## config.mk

```make
export PLATFORM = ihp-sg13g2
export DESIGN_NAME = id_ex_stage_flat
export DESIGN_NICKNAME = d
export VERILOG_FILES = /design/src/rtl/id_ex_stage_pkg.sv /design/src/rtl/id_ex_stage_if.sv /design/src/rtl/id_ex_stage_fwd_mux.sv /design/src/rtl/id_ex_stage.sv /design/src/flat_wrapper.sv
export SDC_FILE = /design/constraint.sdc
export NUM_CORES = 1
export LEC_CHECK = 0
export ABC_AREA = 1
export CORE_MARGIN = 20
export CORE_UTILIZATION = 60
export CTS_CLUSTER_SIZE = 7
export DETAILED_ROUTE_END_ITERATION = 16
export DONT_BUFFER_PORTS = 1
export PLACE_DENSITY = 0.78
export RECOVER_POWER = 100
export SYNTH_ARGS = -nofsm -noshare
export SYNTH_HDL_FRONTEND = slang
export SYNTH_HIERARCHICAL = 1
export SYNTH_SLANG_ARGS = --single-unit
```

## constraint.sdc

```tcl
create_clock -name clk -period 2.2 [get_ports clk]
set_clock_uncertainty 0.05 [all_clocks]
set_input_delay 0.22 -clock clk [delete_from_list [all_inputs] [get_ports clk]]
set_output_delay 0.22 -clock clk [all_outputs]
set_load 0.005 [all_outputs]
```

## src/rtl/id_ex_stage_pkg.sv

```systemverilog
// Shared widths and ALU sub-op encodings for the ID/EX stage and its forwarding muxes.
package id_ex_stage_pkg;

  localparam int REG_WIDTH = 32;
  localparam int RADDR_W   = 5;

  typedef enum logic [2:0] {
    ALU_AND = 3'b000,
    ALU_OR  = 3'b001,
    ALU_NOR = 3'b010,
    ALU_XOR = 3'b011,
    ALU_SLT = 3'b100
  } alu_op_e;

endpackage

```

## src/rtl/id_ex_stage_if.sv

```systemverilog
// ID-side, forwarding and EX-side signals of the ID/EX stage bundled as one bus.
interface id_ex_stage_if;
  import id_ex_stage_pkg::*;

  logic                 id_valid;
  logic [RADDR_W-1:0]   id_rs;
  logic [RADDR_W-1:0]   id_rt;
  logic [RADDR_W-1:0]   id_rd;
  logic [REG_WIDTH-1:0] id_rs_data;
  logic [REG_WIDTH-1:0] id_rt_data;
  logic [REG_WIDTH-1:0] id_imm;
  logic                 id_use_imm;
  logic [2:0]           id_opsel;
  logic                 id_reg_write;
  logic                 id_mem_read;
  logic                 flush;

  logic                 exmem_reg_write;
  logic [RADDR_W-1:0]   exmem_rd;
  logic [REG_WIDTH-1:0] exmem_result;
  logic                 memwb_reg_write;
  logic [RADDR_W-1:0]   memwb_rd;
  logic [REG_WIDTH-1:0] memwb_data;

  logic                 hazard_stall;
  logic                 ex_valid;
  logic                 ex_reg_write;
  logic                 ex_mem_read;
  logic [RADDR_W-1:0]   ex_rd;
  logic [2:0]           ex_opsel;
  logic [REG_WIDTH-1:0] ex_op_a;
  logic [REG_WIDTH-1:0] ex_op_b;
  logic [REG_WIDTH-1:0] ex_store_data;
  logic [15:0]          stall_count;

  modport master (
    output id_valid, id_rs, id_rt, id_rd, id_rs_data, id_rt_data, id_imm,
           id_use_imm, id_opsel, id_reg_write, id_mem_read, flush,
           exmem_reg_write, exmem_rd, exmem_result,
           memwb_reg_write, memwb_rd, memwb_data,
    input  hazard_stall, ex_valid, ex_reg_write, ex_mem_read, ex_rd, ex_opsel,
           ex_op_a, ex_op_b, ex_store_data, stall_count
  );

  modport slave (
    input  id_valid, id_rs, id_rt, id_rd, id_rs_data, id_rt_data, id_imm,
           id_use_imm, id_opsel, id_reg_write, id_mem_read, flush,
           exmem_reg_write, exmem_rd, exmem_result,
           memwb_reg_write, memwb_rd, memwb_data,
    output hazard_stall, ex_valid, ex_reg_write, ex_mem_read, ex_rd, ex_opsel,
           ex_op_a, ex_op_b, ex_store_data, stall_count
  );

endinterface

```

## src/rtl/id_ex_stage_fwd_mux.sv

```systemverilog
// Operand bypass: picks EX/MEM, then MEM/WB, then register-file data for one source index.
module fwd_mux
  import id_ex_stage_pkg::*;
(
  input  logic [RADDR_W-1:0]   src,
  input  logic [REG_WIDTH-1:0] reg_data,
  input  logic                 exmem_reg_write,
  input  logic [RADDR_W-1:0]   exmem_rd,
  input  logic [REG_WIDTH-1:0] exmem_result,
  input  logic                 memwb_reg_write,
  input  logic [RADDR_W-1:0]   memwb_rd,
  input  logic [REG_WIDTH-1:0] memwb_data,
  output logic [REG_WIDTH-1:0] fwd_data
);

  // r0 is hardwired, so a write to it must never shadow the register-file value
  always_comb begin
    fwd_data = reg_data;
    if (exmem_reg_write && (exmem_rd == src) && (src != '0)) begin
      fwd_data = exmem_result;
    end else if (memwb_reg_write && (memwb_rd == src) && (src != '0)) begin
      fwd_data = memwb_data;
    end
  end

endmodule

```

## src/rtl/id_ex_stage.sv

```systemverilog
// ID/EX pipeline register with load-use bubble insertion, flush handling and operand forwarding.
module id_ex_stage
  import id_ex_stage_pkg::*;
(
  input logic          clk,
  input logic          rst_n,
  id_ex_stage_if.slave bus
);

  logic                 vld_p1;
  logic                 rw_p1;
  logic                 mr_p1;
  logic [RADDR_W-1:0]   rd_p1;
  logic [RADDR_W-1:0]   rs_p1;
  logic [RADDR_W-1:0]   rt_p1;
  logic [REG_WIDTH-1:0] rs_data_p1;
  logic [REG_WIDTH-1:0] rt_data_p1;
  logic [REG_WIDTH-1:0] imm_p1;
  logic                 use_imm_p1;
  alu_op_e              opsel_p1;
  logic [15:0]          stall_cnt_p1;

  logic                 load_use;
  logic                 stall;
  logic [REG_WIDTH-1:0] rs_fwd;
  logic [REG_WIDTH-1:0] rt_fwd;

  function automatic logic [15:0] sat_inc(input logic [15:0] v);
    return (v == 16'hFFFF) ? v : v + 16'd1;
  endfunction

  assign load_use = vld_p1 & mr_p1 & (rd_p1 != '0) & bus.id_valid &
                    ((rd_p1 == bus.id_rs) | (!bus.id_use_imm & (rd_p1 == bus.id_rt)));
  assign stall    = load_use & !bus.flush;

  // ID -> EX boundary; a bubble clears control only and leaves the data fields as they were
  always_ff @(posedge clk) begin
    if (!rst_n) begin
      vld_p1       <= 1'b0;
      rw_p1        <= 1'b0;
      mr_p1        <= 1'b0;
      rd_p1        <= '0;
      rs_p1        <= '0;
      rt_p1        <= '0;
      rs_data_p1   <= '0;
      rt_data_p1   <= '0;
      imm_p1       <= '0;
      use_imm_p1   <= 1'b0;
      opsel_p1     <= ALU_AND;
      stall_cnt_p1 <= '0;
    end else begin
      if (bus.flush || load_use) begin
        vld_p1 <= 1'b0;
        rw_p1  <= 1'b0;
        mr_p1  <= 1'b0;
      end else begin
        vld_p1     <= bus.id_valid;
        rw_p1      <= bus.id_reg_write;
        mr_p1      <= bus.id_mem_read;
        rd_p1      <= bus.id_rd;
        rs_p1      <= bus.id_rs;
        rt_p1      <= bus.id_rt;
        rs_data_p1 <= bus.id_rs_data;
        rt_data_p1 <= bus.id_rt_data;
        imm_p1     <= bus.id_imm;
        use_imm_p1 <= bus.id_use_imm;
        opsel_p1   <= alu_op_e'(bus.id_opsel);
      end
      if (stall) begin
        stall_cnt_p1 <= sat_inc(stall_cnt_p1);
      end
    end
  end

  fwd_mux u_fwd_rs (
    .src             (rs_p1),
    .reg_data        (rs_data_p1),
    .exmem_reg_write (bus.exmem_reg_write),
    .exmem_rd        (bus.exmem_rd),
    .exmem_result    (bus.exmem_result),
    .memwb_reg_write (bus.memwb_reg_write),
    .memwb_rd        (bus.memwb_rd),
    .memwb_data      (bus.memwb_data),
    .fwd_data        (rs_fwd)
  );

  fwd_mux u_fwd_rt (
    .src             (rt_p1),
    .reg_data        (rt_data_p1),
    .exmem_reg_write (bus.exmem_reg_write),
    .exmem_rd        (bus.exmem_rd),
    .exmem_result    (bus.exmem_result),
    .memwb_reg_write (bus.memwb_reg_write),
    .memwb_rd        (bus.memwb_rd),
    .memwb_data      (bus.memwb_data),
    .fwd_data        (rt_fwd)
  );

  assign bus.hazard_stall  = stall;
  assign bus.ex_valid      = vld_p1;
  assign bus.ex_reg_write  = rw_p1;
  assign bus.ex_mem_read   = mr_p1;
  assign bus.ex_rd         = rd_p1;
  assign bus.ex_opsel      = opsel_p1;
  assign bus.ex_op_a       = rs_fwd;
  assign bus.ex_op_b       = use_imm_p1 ? imm_p1 : rt_fwd;
  assign bus.ex_store_data = rt_fwd;
  assign bus.stall_count   = stall_cnt_p1;

endmodule

```

## src/flat_wrapper.sv

```systemverilog
// flat-port wrapper written by rule: the top's interface ports become plain ports
module id_ex_stage_flat import id_ex_stage_pkg::*;
  (clk, rst_n, bus_id_valid, bus_id_rs, bus_id_rt, bus_id_rd, bus_id_rs_data, bus_id_rt_data, bus_id_imm, bus_id_use_imm, bus_id_opsel, bus_id_reg_write, bus_id_mem_read, bus_flush, bus_exmem_reg_write, bus_exmem_rd, bus_exmem_result, bus_memwb_reg_write, bus_memwb_rd, bus_memwb_data, bus_hazard_stall, bus_ex_valid, bus_ex_reg_write, bus_ex_mem_read, bus_ex_rd, bus_ex_opsel, bus_ex_op_a, bus_ex_op_b, bus_ex_store_data, bus_stall_count);
  id_ex_stage_if bus_i ();
  input logic clk;
  input logic rst_n;
  input wire logic [$bits(bus_i.id_valid)-1:0] bus_id_valid;
  input wire logic [$bits(bus_i.id_rs)-1:0] bus_id_rs;
  input wire logic [$bits(bus_i.id_rt)-1:0] bus_id_rt;
  input wire logic [$bits(bus_i.id_rd)-1:0] bus_id_rd;
  input wire logic [$bits(bus_i.id_rs_data)-1:0] bus_id_rs_data;
  input wire logic [$bits(bus_i.id_rt_data)-1:0] bus_id_rt_data;
  input wire logic [$bits(bus_i.id_imm)-1:0] bus_id_imm;
  input wire logic [$bits(bus_i.id_use_imm)-1:0] bus_id_use_imm;
  input wire logic [$bits(bus_i.id_opsel)-1:0] bus_id_opsel;
  input wire logic [$bits(bus_i.id_reg_write)-1:0] bus_id_reg_write;
  input wire logic [$bits(bus_i.id_mem_read)-1:0] bus_id_mem_read;
  input wire logic [$bits(bus_i.flush)-1:0] bus_flush;
  input wire logic [$bits(bus_i.exmem_reg_write)-1:0] bus_exmem_reg_write;
  input wire logic [$bits(bus_i.exmem_rd)-1:0] bus_exmem_rd;
  input wire logic [$bits(bus_i.exmem_result)-1:0] bus_exmem_result;
  input wire logic [$bits(bus_i.memwb_reg_write)-1:0] bus_memwb_reg_write;
  input wire logic [$bits(bus_i.memwb_rd)-1:0] bus_memwb_rd;
  input wire logic [$bits(bus_i.memwb_data)-1:0] bus_memwb_data;
  output wire logic [$bits(bus_i.hazard_stall)-1:0] bus_hazard_stall;
  output wire logic [$bits(bus_i.ex_valid)-1:0] bus_ex_valid;
  output wire logic [$bits(bus_i.ex_reg_write)-1:0] bus_ex_reg_write;
  output wire logic [$bits(bus_i.ex_mem_read)-1:0] bus_ex_mem_read;
  output wire logic [$bits(bus_i.ex_rd)-1:0] bus_ex_rd;
  output wire logic [$bits(bus_i.ex_opsel)-1:0] bus_ex_opsel;
  output wire logic [$bits(bus_i.ex_op_a)-1:0] bus_ex_op_a;
  output wire logic [$bits(bus_i.ex_op_b)-1:0] bus_ex_op_b;
  output wire logic [$bits(bus_i.ex_store_data)-1:0] bus_ex_store_data;
  output wire logic [$bits(bus_i.stall_count)-1:0] bus_stall_count;
  assign bus_i.id_valid = bus_id_valid;
  assign bus_i.id_rs = bus_id_rs;
  assign bus_i.id_rt = bus_id_rt;
  assign bus_i.id_rd = bus_id_rd;
  assign bus_i.id_rs_data = bus_id_rs_data;
  assign bus_i.id_rt_data = bus_id_rt_data;
  assign bus_i.id_imm = bus_id_imm;
  assign bus_i.id_use_imm = bus_id_use_imm;
  assign bus_i.id_opsel = bus_id_opsel;
  assign bus_i.id_reg_write = bus_id_reg_write;
  assign bus_i.id_mem_read = bus_id_mem_read;
  assign bus_i.flush = bus_flush;
  assign bus_i.exmem_reg_write = bus_exmem_reg_write;
  assign bus_i.exmem_rd = bus_exmem_rd;
  assign bus_i.exmem_result = bus_exmem_result;
  assign bus_i.memwb_reg_write = bus_memwb_reg_write;
  assign bus_i.memwb_rd = bus_memwb_rd;
  assign bus_i.memwb_data = bus_memwb_data;
  assign bus_hazard_stall = bus_i.hazard_stall;
  assign bus_ex_valid = bus_i.ex_valid;
  assign bus_ex_reg_write = bus_i.ex_reg_write;
  assign bus_ex_mem_read = bus_i.ex_mem_read;
  assign bus_ex_rd = bus_i.ex_rd;
  assign bus_ex_opsel = bus_i.ex_opsel;
  assign bus_ex_op_a = bus_i.ex_op_a;
  assign bus_ex_op_b = bus_i.ex_op_b;
  assign bus_ex_store_data = bus_i.ex_store_data;
  assign bus_stall_count = bus_i.stall_count;
  id_ex_stage u_core (.clk(clk), .rst_n(rst_n), .bus(bus_i));
endmodule
```

==> results.tsv, run 1 <==
metric	value	unit
final setup vio count	0	
clk slew on worst S/H paths	0.03	ns
first-pass GRT wire length	71300	microns
crit path DAT	2.29	ns
Metal3 WL	22000	microns
DRC	0	
Well Taps	0	
critical path depth	13	
cell breakdown of the critical path	inv_2, nor2_1, nor3_1, nand4_1, o21ai_1, nand3_1, nand2b_1, buf_8, buf_4, buf_1, o21ai_1, dlygate4sd3_1, a21oi_1	
Sink Count	134	
r2r worst-path depth	13	
Syn. warnings	6	
fin. max-slew vios	0	
Critical Path Max Stage Delay	0.41	ns
die height	203	microns
synth top area cells	dfrbpq_1 (41%), nand3_1 (12%), a21oi_1 (8.8%), inv_1 (6.9%), o21ai_1 (6.7%)	
largest net degree at the start of global routing	57	
Critical path origin	u_core/bus.ex_rd[4]	
Final Hold Violating Endpoints	0	
share of layout cells above drive strength 1	10.7	%
Worst slew margin	89.4	%
gpl congestion	0.619	
die width	203	microns
HP Start	bus_flush	
reg2reg setup slack	0.10	ns
pre-CTS setup slack	0.269	ns
critical path's most frequent cell	o21ai_1	
Buffers & Inverters on Critical Path	5	
Gate Count Post-Synth	1211	
Num CTS Buffers	49	
Worst Hold Class	in2reg	
initial drt markers	888	
Core Rows	42	
Synth cell types	30	
# port buffers	0	
r2r endpoint	u_core/imm_p1[27]	
register area share after synthesis	41.0	%
detailed-route wire length	50700	microns
Worst path slowest cell	dlygate4sd3_1	
critical path class	reg2reg	
Peak Freq	477	MHz
fin nets	1820	
routed length per instance	31.2	microns
I/O Pins	321	
core box area	25800	sq um
Post-DP HPWL	33300	microns
worst vdd rail ir drop	8.82	mV
crit path time final	2.10	ns
GR Overflow Total	0	
CP endpoint	u_core/imm_p1[27]	
RSZ-0062 raised after global routing	true	
outcome	finished with violations	
antenna violations before repair	0	
Syn-to-layout area delta	32.8	%
top-count cell post-synth	nand3_1	
Root Driver	buf_8	
max-fanout violation count	1	
violated checks	max-fanout violations	
Via Count	10200	
H-tree Lvls	5	
worst r2r src	u_core/bus.ex_rd[4]	
net load switching power	1.54	mW
TritonRoute pass-1 iters	5	
crit start category	flip-flop	
Vias per Instance	6.24	
post-route ant nets	0	
GRT Util Overall	15.3	%
critical path peak fanout	8	
Metal4 Routed Length	4240	microns
fin crit share	95.4	%
CTS tree	done	
Synth top cells by count	nand3_1 (213), inv_1 (203), a21oi_1 (156)	
ant diodes	0	
CP endpoint kind	flip-flop	
flops & latches, synth	134	
Primary FF master, synth	dfrbpq_1	
number of global-route vias before repair	9315	
register share of total power	46.7	%
Clock power frac	41.4	%
Post-Syn Area per Cell	13.2	sq um
Metal2 WL	24300	microns
Power Density	354	nW/um^2
number of max-cap violations	0	
leakage power	463	nW
combinational fraction of design power	11.9	%
internal power	5.99	mW
Core Util, Final	82.2	%
post-synthesis cell area	16000	sq um
Max Buffers Root-to-Sink	3	
Net Sw Frac	20.4	%
Crit path required time	2.39	ns
die footprint	41300	sq um
Tightest Pin Transition	0.265	ns
worst setup margin	0.102	ns
Crit path max-delay family	buffers and inverters	
share of the synthesized area in the top cell type	41.0	%
initial core utilization	61.9	%
area leader, netlist	dfrbpq_1	
insertion delay to the later sink of the worst-skew pair	0.37	ns
[per-stage QoR]
step,cell area (sq um),power [mW],instances,hold slack (ns),setup TNS [ns]
floorplan,17000,3.99,1344,0.213,0
global placement,17100,4.13,1400,0.223,0
detailed placement,17100,4.15,1400,0.226,0
CTS,20900,7.42,1593,0.0151,0
global route,21200,7.71,1627,0.0225,-0.0208
finish,21200,7.53,1627,0.0342,0
[area by class of cell]
class,instances,area (sq um)
Clock buffer,49,1500
Fill cell,999,4590
Clock inverter,6,32.7
Timing Repair Buffer,314,3600
Multi-Input combinational cell,782,7410
Tie cell,134,973
Inverter,208,1160
Sequential cell,134,6570
[sequential cells by signal, indices dropped and copies added (netlist names), 3 cells and up]
| name | flops |
|---|---|
| u_core/imm_p1 | 32 |
| u_core/rs_data_p1 | 32 |
| u_core/rt_data_p1 | 32 |
| u_core/bus.stall_count | 16 |
| u_core/bus.ex_rd | 5 |
| u_core/rs_p1 | 5 |
| u_core/rt_p1 | 5 |
| u_core/bus.ex_opsel | 3 |
[worst min path at each step]
stage,to,depth (start not counted)
CTS,u_core/bus.stall_count[5],3
global route,u_core/bus.stall_count[5],3
finish,u_core/bus.stall_count[5],3
global placement,u_core/rs_data_p1[17],2
floorplan,u_core/rs_data_p1[13],2
detailed placement,u_core/rt_data_p1[27],2
[power groups by stage]
stage | Combinational, mW | Sequential (mW) | Clock [mW]
2_1_floorplan | 0.478 | 3.51 | 0
3_3_place_gp | 0.609 | 3.53 | 0
3_5_place_dp | 0.624 | 3.53 | 0
4_1_cts | 0.825 | 3.51 | 3.09
5_1_grt | 0.967 | 3.52 | 3.23
6_report | 0.896 | 3.51 | 3.12
[logic make-up (layout without fill, tap and decap cells)]
group | Yosys count | in the layout | share of synthesized area [%]
simple gates | 481 | 481 | 28.4
other cells | 1 | 134 | 0.0454
compound gates | 279 | 279 | 15.9
buf+inv | 294 | 577 | 12.6
xor+xnor | 22 | 22 | 2.00
flops | 134 | 134 | 41.0
[layout by cell type (no fill, tap or decap), types with 13 or more instances in the layout]
| master | instances |
|---|---|
| buf_2 | 13 |
| buf_8 | 34 |
| xnor2_1 | 21 |
| a21oi_1 | 156 |
| dfrbpq_1 | 131 |
| nor2_1 | 42 |
| o21ai_1 | 119 |
| dlygate4sd3_1 | 138 |
| buf_16 | 16 |
| buf_1 | 158 |
| inv_1 | 207 |
| nand2b_2 | 61 |
| nand3_1 | 213 |
| nand2_1 | 100 |
| nor2_2 | 18 |
| tiehi | 134 |
[metal layers]
| metal | vias to the layer above | GRT usage (%) | part of all wire, % |
|---|---|---|---|
| Metal1 | 4716 | - | - |
| Metal5 | - | 0.0753 | 0.38 |
| Metal4 | 33 | 0.680 | 8.4 |
| Metal3 | 710 | 24.0 | 43 |
| Metal2 | 4698 | 37.9 | 48 |
[what timing repair did]
| item | CTS | global route |
|---|---|---|
| resized for setup | 0 | 25 |
| endpoints found under the hold margin | 128 | 0 |
| hold buffers | 138 | 0 |
| endpoints found under the setup margin | 0 | 82 |
| setup buffers | 0 | 17 |
[tightest hold or removal path: stages]
cell and delay (ns):
nor2_2 0.05, nand3_1 0.08, a21oi_2 0.06
Note: power is estimated with default switching activity, not from simulation.
==> inputs of run 2 (changes only) <==
Settings changed: CORE_MARGIN 20 to 22, CORE_UTILIZATION 60 to 65, PLACE_DENSITY 0.78 to 0.84.
==> results.tsv, run 2 (synthesis results as in run 1) <==
metric	value	unit	change
outcome	finished with violations		unchanged
violated checks	max-fanout violations		unchanged
Vias per Instance	7.23		was 6.24
die footprint	40300	sq um	was 41,300 sq um
critical path peak fanout	7		was 8
worst setup margin	0.00820	ns	was 0.102 ns
Syn-to-layout area delta	34.2	%	was 32.8%
Power Density	359	nW/um^2	was 354 nW/um^2
GR Overflow Total	0		unchanged
Worst path slowest cell	dlygate4sd3_1		unchanged
hold endpoint	u_core/bus.stall_count[12]		was u_core/bus.stall_count[5]
HP Start	rst_n		was bus_flush
Core Rows	41		was 42
Tightest Pin Transition	0.332	ns	was 0.265 ns
die height	201	microns	was 203 microns
worst vdd rail ir drop	13.7	mV	was 8.82 mV
routed length per instance	38.9	microns	was 31.2 microns
GRT Util Overall	18.8	%	was 15.3%
first-pass GRT wire length	83100	microns	was 71,300 microns
number of global-route vias before repair	10300		was 9,315
Critical Path Max Stage Delay	0.45	ns	was 0.41 ns
Sink Count	134		unchanged
most frequent cells in the layout	nand3_1 (213), inv_1 (207), a21oi_1 (156)		was nand3_1 (213), inv_1 (207), buf_1 (158)
CTS tree	done		unchanged
worst r2r src	u_core/bus.ex_rd[4]		unchanged
detailed-route wire length	63800	microns	was 50,700 microns
FILL cells	646		was 999
r2r worst-path depth	13		unchanged
highest routed layer	Metal5		unchanged
r2r endpoint	u_core/imm_p1[29]		was u_core/imm_p1[27]
clk slew on worst S/H paths	0.03	ns	about the same
Worst Hold Class	in2reg		unchanged
Metal4 Routed Length	11300	microns	was 4240 microns
leakage power	404	nW	was 463 nW
share of layout cells above drive strength 1	11.5	%	was 10.7%
crit path time final	2.19	ns	was 2.10 ns
core box area	24300	sq um	was 25,800 sq um
largest net degree at the start of global routing	66		was 57
initial drt markers	1652		was 888
fin crit share	99.6	%	was 95.4%
Root Driver	buf_8		unchanged
initial core utilization	66.0	%	was 61.9%
Post-DP HPWL	34700	microns	was 33,300 microns
Max Buffers Root-to-Sink	3		unchanged
H-tree Lvls	5		unchanged
fin nets	1834		was 1,820
final setup vio count	0		unchanged
max-fanout violation count	1		unchanged
cell breakdown of the critical path	inv_2, nor2_1, nor3_1, nand4_1, o21ai_1, nand3_1, nand2b_1, buf_8, buf_8, buf_2, o21ai_1, dlygate4sd3_1, a21oi_1		was inv_2, nor2_1, nor3_1, nand4_1, o21ai_1, nand3_1, nand2b_1, buf_8, buf_4, buf_1, o21ai_1, dlygate4sd3_1, a21oi_1
post-route ant nets	0		unchanged
DRC	0		unchanged
worst hold stages	3		unchanged
Worst slew margin	86.8	%	was 89.4%
crit path DAT	2.37	ns	was 2.29 ns
insertion delay to the later sink of the worst-skew pair	0.37	ns	about the same
crit start category	flip-flop		unchanged
Peak Freq	456	MHz	was 477 MHz
ant diodes	0		unchanged
Well Taps	0		unchanged
Metal3 WL	24800	microns	was 22,000 microns
total negative slack	0	ns	unchanged
TritonRoute pass-1 iters	5		unchanged
gpl congestion	0.612		was 0.619
antenna violations before repair	0		unchanged
number of max-cap violations	0		unchanged
Regs by FF count	u_core/imm_p1 (32), u_core/rs_data_p1 (32), u_core/rt_data_p1 (32)		unchanged
Num CTS Buffers	49		unchanged
reg2reg setup slack	0.008	ns	was 0.10 ns
Via Count	11900		was 10,200
die width	201	microns	was 203 microns
Metal2 WL	26600	microns	was 24,300 microns
CP endpoint kind	flip-flop		unchanged
I/O Pins	321		unchanged
fin. max-slew vios	0		unchanged
Crit path required time	2.38	ns	was 2.39 ns
critical path class	reg2reg		unchanged
Final Hold Violating Endpoints	0		unchanged
commonest non-fill, non-tap cell in the layout	nand3_1		unchanged
# port buffers	0		unchanged
pre-CTS setup slack	0.301	ns	was 0.269 ns
[run 2: report_power, final]
| part | total (mW) | switching, mW | internal [mW] |
|---|---|---|---|
| Clock | 3.20 | 1.03 | 2.16 |
| Sequential | 3.52 | 0.0676 | 3.45 |
| Combinational | 0.994 | 0.607 | 0.388 |
| Total | 7.71 | 1.71 | 6.01 |
[run 2: cell type report]
cell class                      instances  area, sq um  area share (%)
Clock buffer                           49         1500            7.01
Clock inverter                          6         32.7           0.152
Inverter                              208         1160            5.38
Multi-Input combinational cell        782         7410            34.5
Sequential cell                       134         6570            30.6
Tie cell                              134          973            4.53
Timing Repair Buffer                  328         3830            17.8
[run 2: critical path, delay by kind of cell, from the launching register on]
family	cells	cell delay, ns
AO/OA/AOI/OAI	3	0.32
buffers and inverters	5	0.83
flip-flops	1	0.21
AND/OR/NAND/NOR	5	0.64
[run 2: what timing repair did]
item | in CTS | in global routing
endpoints found under the setup margin | 1 | 136
setup buffers | 2 | 22
hold buffers | 140 | 1
endpoints found under the hold margin | 129 | 1
pin swaps | 1 | 7
resized for setup | 0 | 30
[run 2: routing by layer]
| layer | vias to the layer above | track usage, % |
|---|---|---|
| Metal3 | 1478 | 26.8 |
| Metal1 | 4741 | - |
| Metal4 | 198 | 3.89 |
| Metal2 | 5451 | 47.0 |
| Metal5 | - | 0.456 |
[run 2: how the worst max path moves through the flow]
stage	startpoint	depth (start not counted)	end
finish	u_core/bus.ex_rd[4]	13	u_core/imm_p1[29]
global route	u_core/bus.stall_count[0]	11	u_core/bus.stall_count[6]
CTS	u_core/bus.ex_rd[4]	14	u_core/rs_data_p1[1]
detailed placement	u_core/bus.stall_count[0]	11	u_core/bus.stall_count[4]
global placement	u_core/bus.stall_count[0]	11	u_core/bus.stall_count[9]
floorplan	u_core/bus.stall_count[0]	12	u_core/bus.stall_count[9]
[run 2: stage by stage]
stage               cells  area [sq um]  power, mW  hold slack (ns)  util, %
floorplan            1344         17000       3.99            0.213        -
global placement     1404         17200       4.15            0.223     71.0
detailed placement   1405         17200       4.17            0.227     71.1
CTS                  1602         21100       7.43           0.0121     86.9
global route         1641         21500       7.85            0.124     88.5
finish               1641         21500       7.71            0.125     88.5
==> inputs of run 3 (changes only) <==
Settings changed: PLACE_DENSITY 0.84 to not set, PLACE_DENSITY_LB_ADDON set to 0.3.
==> results.tsv, run 3 (synthesis results as in run 1) <==
metric	value	unit	change
Max Buffers Root-to-Sink	3		unchanged
Worst slew margin	88.8	%	was 86.8%
TritonRoute pass-1 iters	5		unchanged
I/O Pins	321		unchanged
CP endpoint kind	flip-flop		unchanged
total negative slack	0	ns	unchanged
fin nets	1843		was 1,834
detailed-route wire length	59400	microns	was 63,800 microns
GRT Util Overall	18.2	%	was 18.8%
most frequent cells in the layout	nand3_1 (213), inv_1 (207), buf_1 (163)		was nand3_1 (213), inv_1 (207), a21oi_1 (156)
final setup vio count	0		unchanged
share of layout cells above drive strength 1	11.3	%	was 11.5%
Root Driver	buf_8		unchanged
commonest non-fill, non-tap cell in the layout	nand3_1		unchanged
Crit path required time	2.38	ns	about the same
FILL cells	696		was 646
critical path class	reg2reg		unchanged
# port buffers	0		unchanged
clk slew on worst S/H paths	0.03	ns	about the same
outcome	finished with violations		unchanged
Post-DP HPWL	34400	microns	was 34,700 microns
leakage power	389	nW	was 404 nW
DRC	0		unchanged
initial drt markers	1684		was 1,652
critical path peak fanout	8		was 7
Via Count	11300		was 11,900
Tightest Pin Transition	0.281	ns	was 0.332 ns
Sink Count	134		unchanged
H-tree Lvls	5		unchanged
die footprint	40300	sq um	unchanged
crit path time final	2.19	ns	about the same
insertion delay to the later sink of the worst-skew pair	0.37	ns	about the same
ant diodes	0		unchanged
Vias per Instance	6.86		was 7.23
first-pass GRT wire length	79900	microns	was 83,100 microns
GR Overflow Total	0		unchanged
fin. max-slew vios	0		unchanged
number of global-route vias before repair	10000		was 10,300
core box area	24300	sq um	unchanged
Regs by FF count	u_core/imm_p1 (32), u_core/rs_data_p1 (32), u_core/rt_data_p1 (32)		unchanged
Peak Freq	457	MHz	was 456 MHz
routed length per instance	36.0	microns	was 38.9 microns
crit start category	flip-flop		unchanged
largest net degree at the start of global routing	92		was 66
CTS tree	done		unchanged
number of max-cap violations	0		unchanged
Power Density	357	nW/um^2	was 359 nW/um^2
max-fanout violation count	1		unchanged
gpl congestion	0.629		was 0.612
die height	201	microns	unchanged
die width	201	microns	unchanged
Num CTS Buffers	49		unchanged
fin crit share	99.5	%	was 99.6%
Syn-to-layout area delta	34.5	%	was 34.2%
worst vdd rail ir drop	13.3	mV	was 13.7 mV
violated checks	max-fanout violations		unchanged
initial core utilization	66.0	%	unchanged
Well Taps	0		unchanged
Final Hold Violating Endpoints	0		unchanged
post-route ant nets	0		unchanged
antenna violations before repair	0		unchanged
Core Rows	41		unchanged
crit path DAT	2.37	ns	about the same
Core Util, Final	88.7	%	was 88.5%
Worst Hold Class	in2reg		unchanged
## run 3: changes by cell type in the layout (fill, tap and decap cells not counted), sizes merged
cell	change
buf	+6
dlygate4sd3	+3
## run 3: what timing repair did
item | CTS | global route
setup buffers | 0 | 19
endpoints found under the setup margin | 0 | 100
hold buffers | 144 | 0
endpoints found under the hold margin | 129 | 0
gates resized for setup | 0 | 25
## run 3: layout make-up
type / instances / area [sq um] / share of cell area, %
Clock buffer: 49 / 1500 / 6.99
Clock inverter: 6 / 32.7 / 0.152
Inverter: 208 / 1160 / 5.37
Timing Repair Buffer: 337 / 3860 / 18.0
Multi-Input combinational cell: 782 / 7420 / 34.5
Tie cell: 134 / 973 / 4.52
Sequential cell: 134 / 6570 / 30.5
## run 3: path summary, 6_finish.rpt
path              slack [ns]  cells past startpoint                 startpoint                         end
setup reg to reg        0.01                     11  u_core/bus.stall_count[0]   u_core/bus.stall_count[6]
hold reg to reg         0.24                      2      u_core/rs_data_p1[14]       u_core/rs_data_p1[14]
hold / removal          0.13                      3                      rst_n  u_core/bus.stall_count[15]
setup / recovery        0.01                     11  u_core/bus.stall_count[0]   u_core/bus.stall_count[6]
## run 3: metrics by stage
stage / hold slack [ns] / setup WS [ns] / cell area [sq um] / power, mW / instances
2_1_floorplan: 0.213 / 0.700 / 17000 / 3.99 / 1344
3_5_place_dp: 0.226 / 0.293 / 17300 / 4.18 / 1413
3_3_place_gp: 0.223 / 0.475 / 17300 / 4.16 / 1412
5_1_grt: 0.130 / -0.0418 / 21500 / 7.83 / 1650
6_report: 0.132 / 0.0121 / 21500 / 7.68 / 1650
4_1_cts: 0.0678 / 0.0291 / 21200 / 7.46 / 1612
## run 3: routing by layer
layer	wire length, microns	global-route usage, %	part of all wire (%)
Metal4	8380	3.51	14
Metal5	543	0.307	0.91
Metal3	24100	25.9	40
Metal2	26500	45.6	45
## run 3: critical path, stage by stage, from the launching register on
cell and delay (ns):
dfrbpq_1 0.26, nand2_2 0.12, nor3_2 0.18, nand4_1 0.25
nor3_2 0.22, nand3_1 0.19, nor3_2 0.14, nand3_1 0.14
buf_1 0.21, nand2_1 0.11, nand2_1 0.09, a21oi_1 0.09
## run 3: power breakdown
group	total (mW)	switching, mW	internal [mW]
clock	3.19	1.03	2.16
combinational	0.962	0.574	0.388
sequential	3.52	0.0657	3.45
total	7.68	1.67	6.01
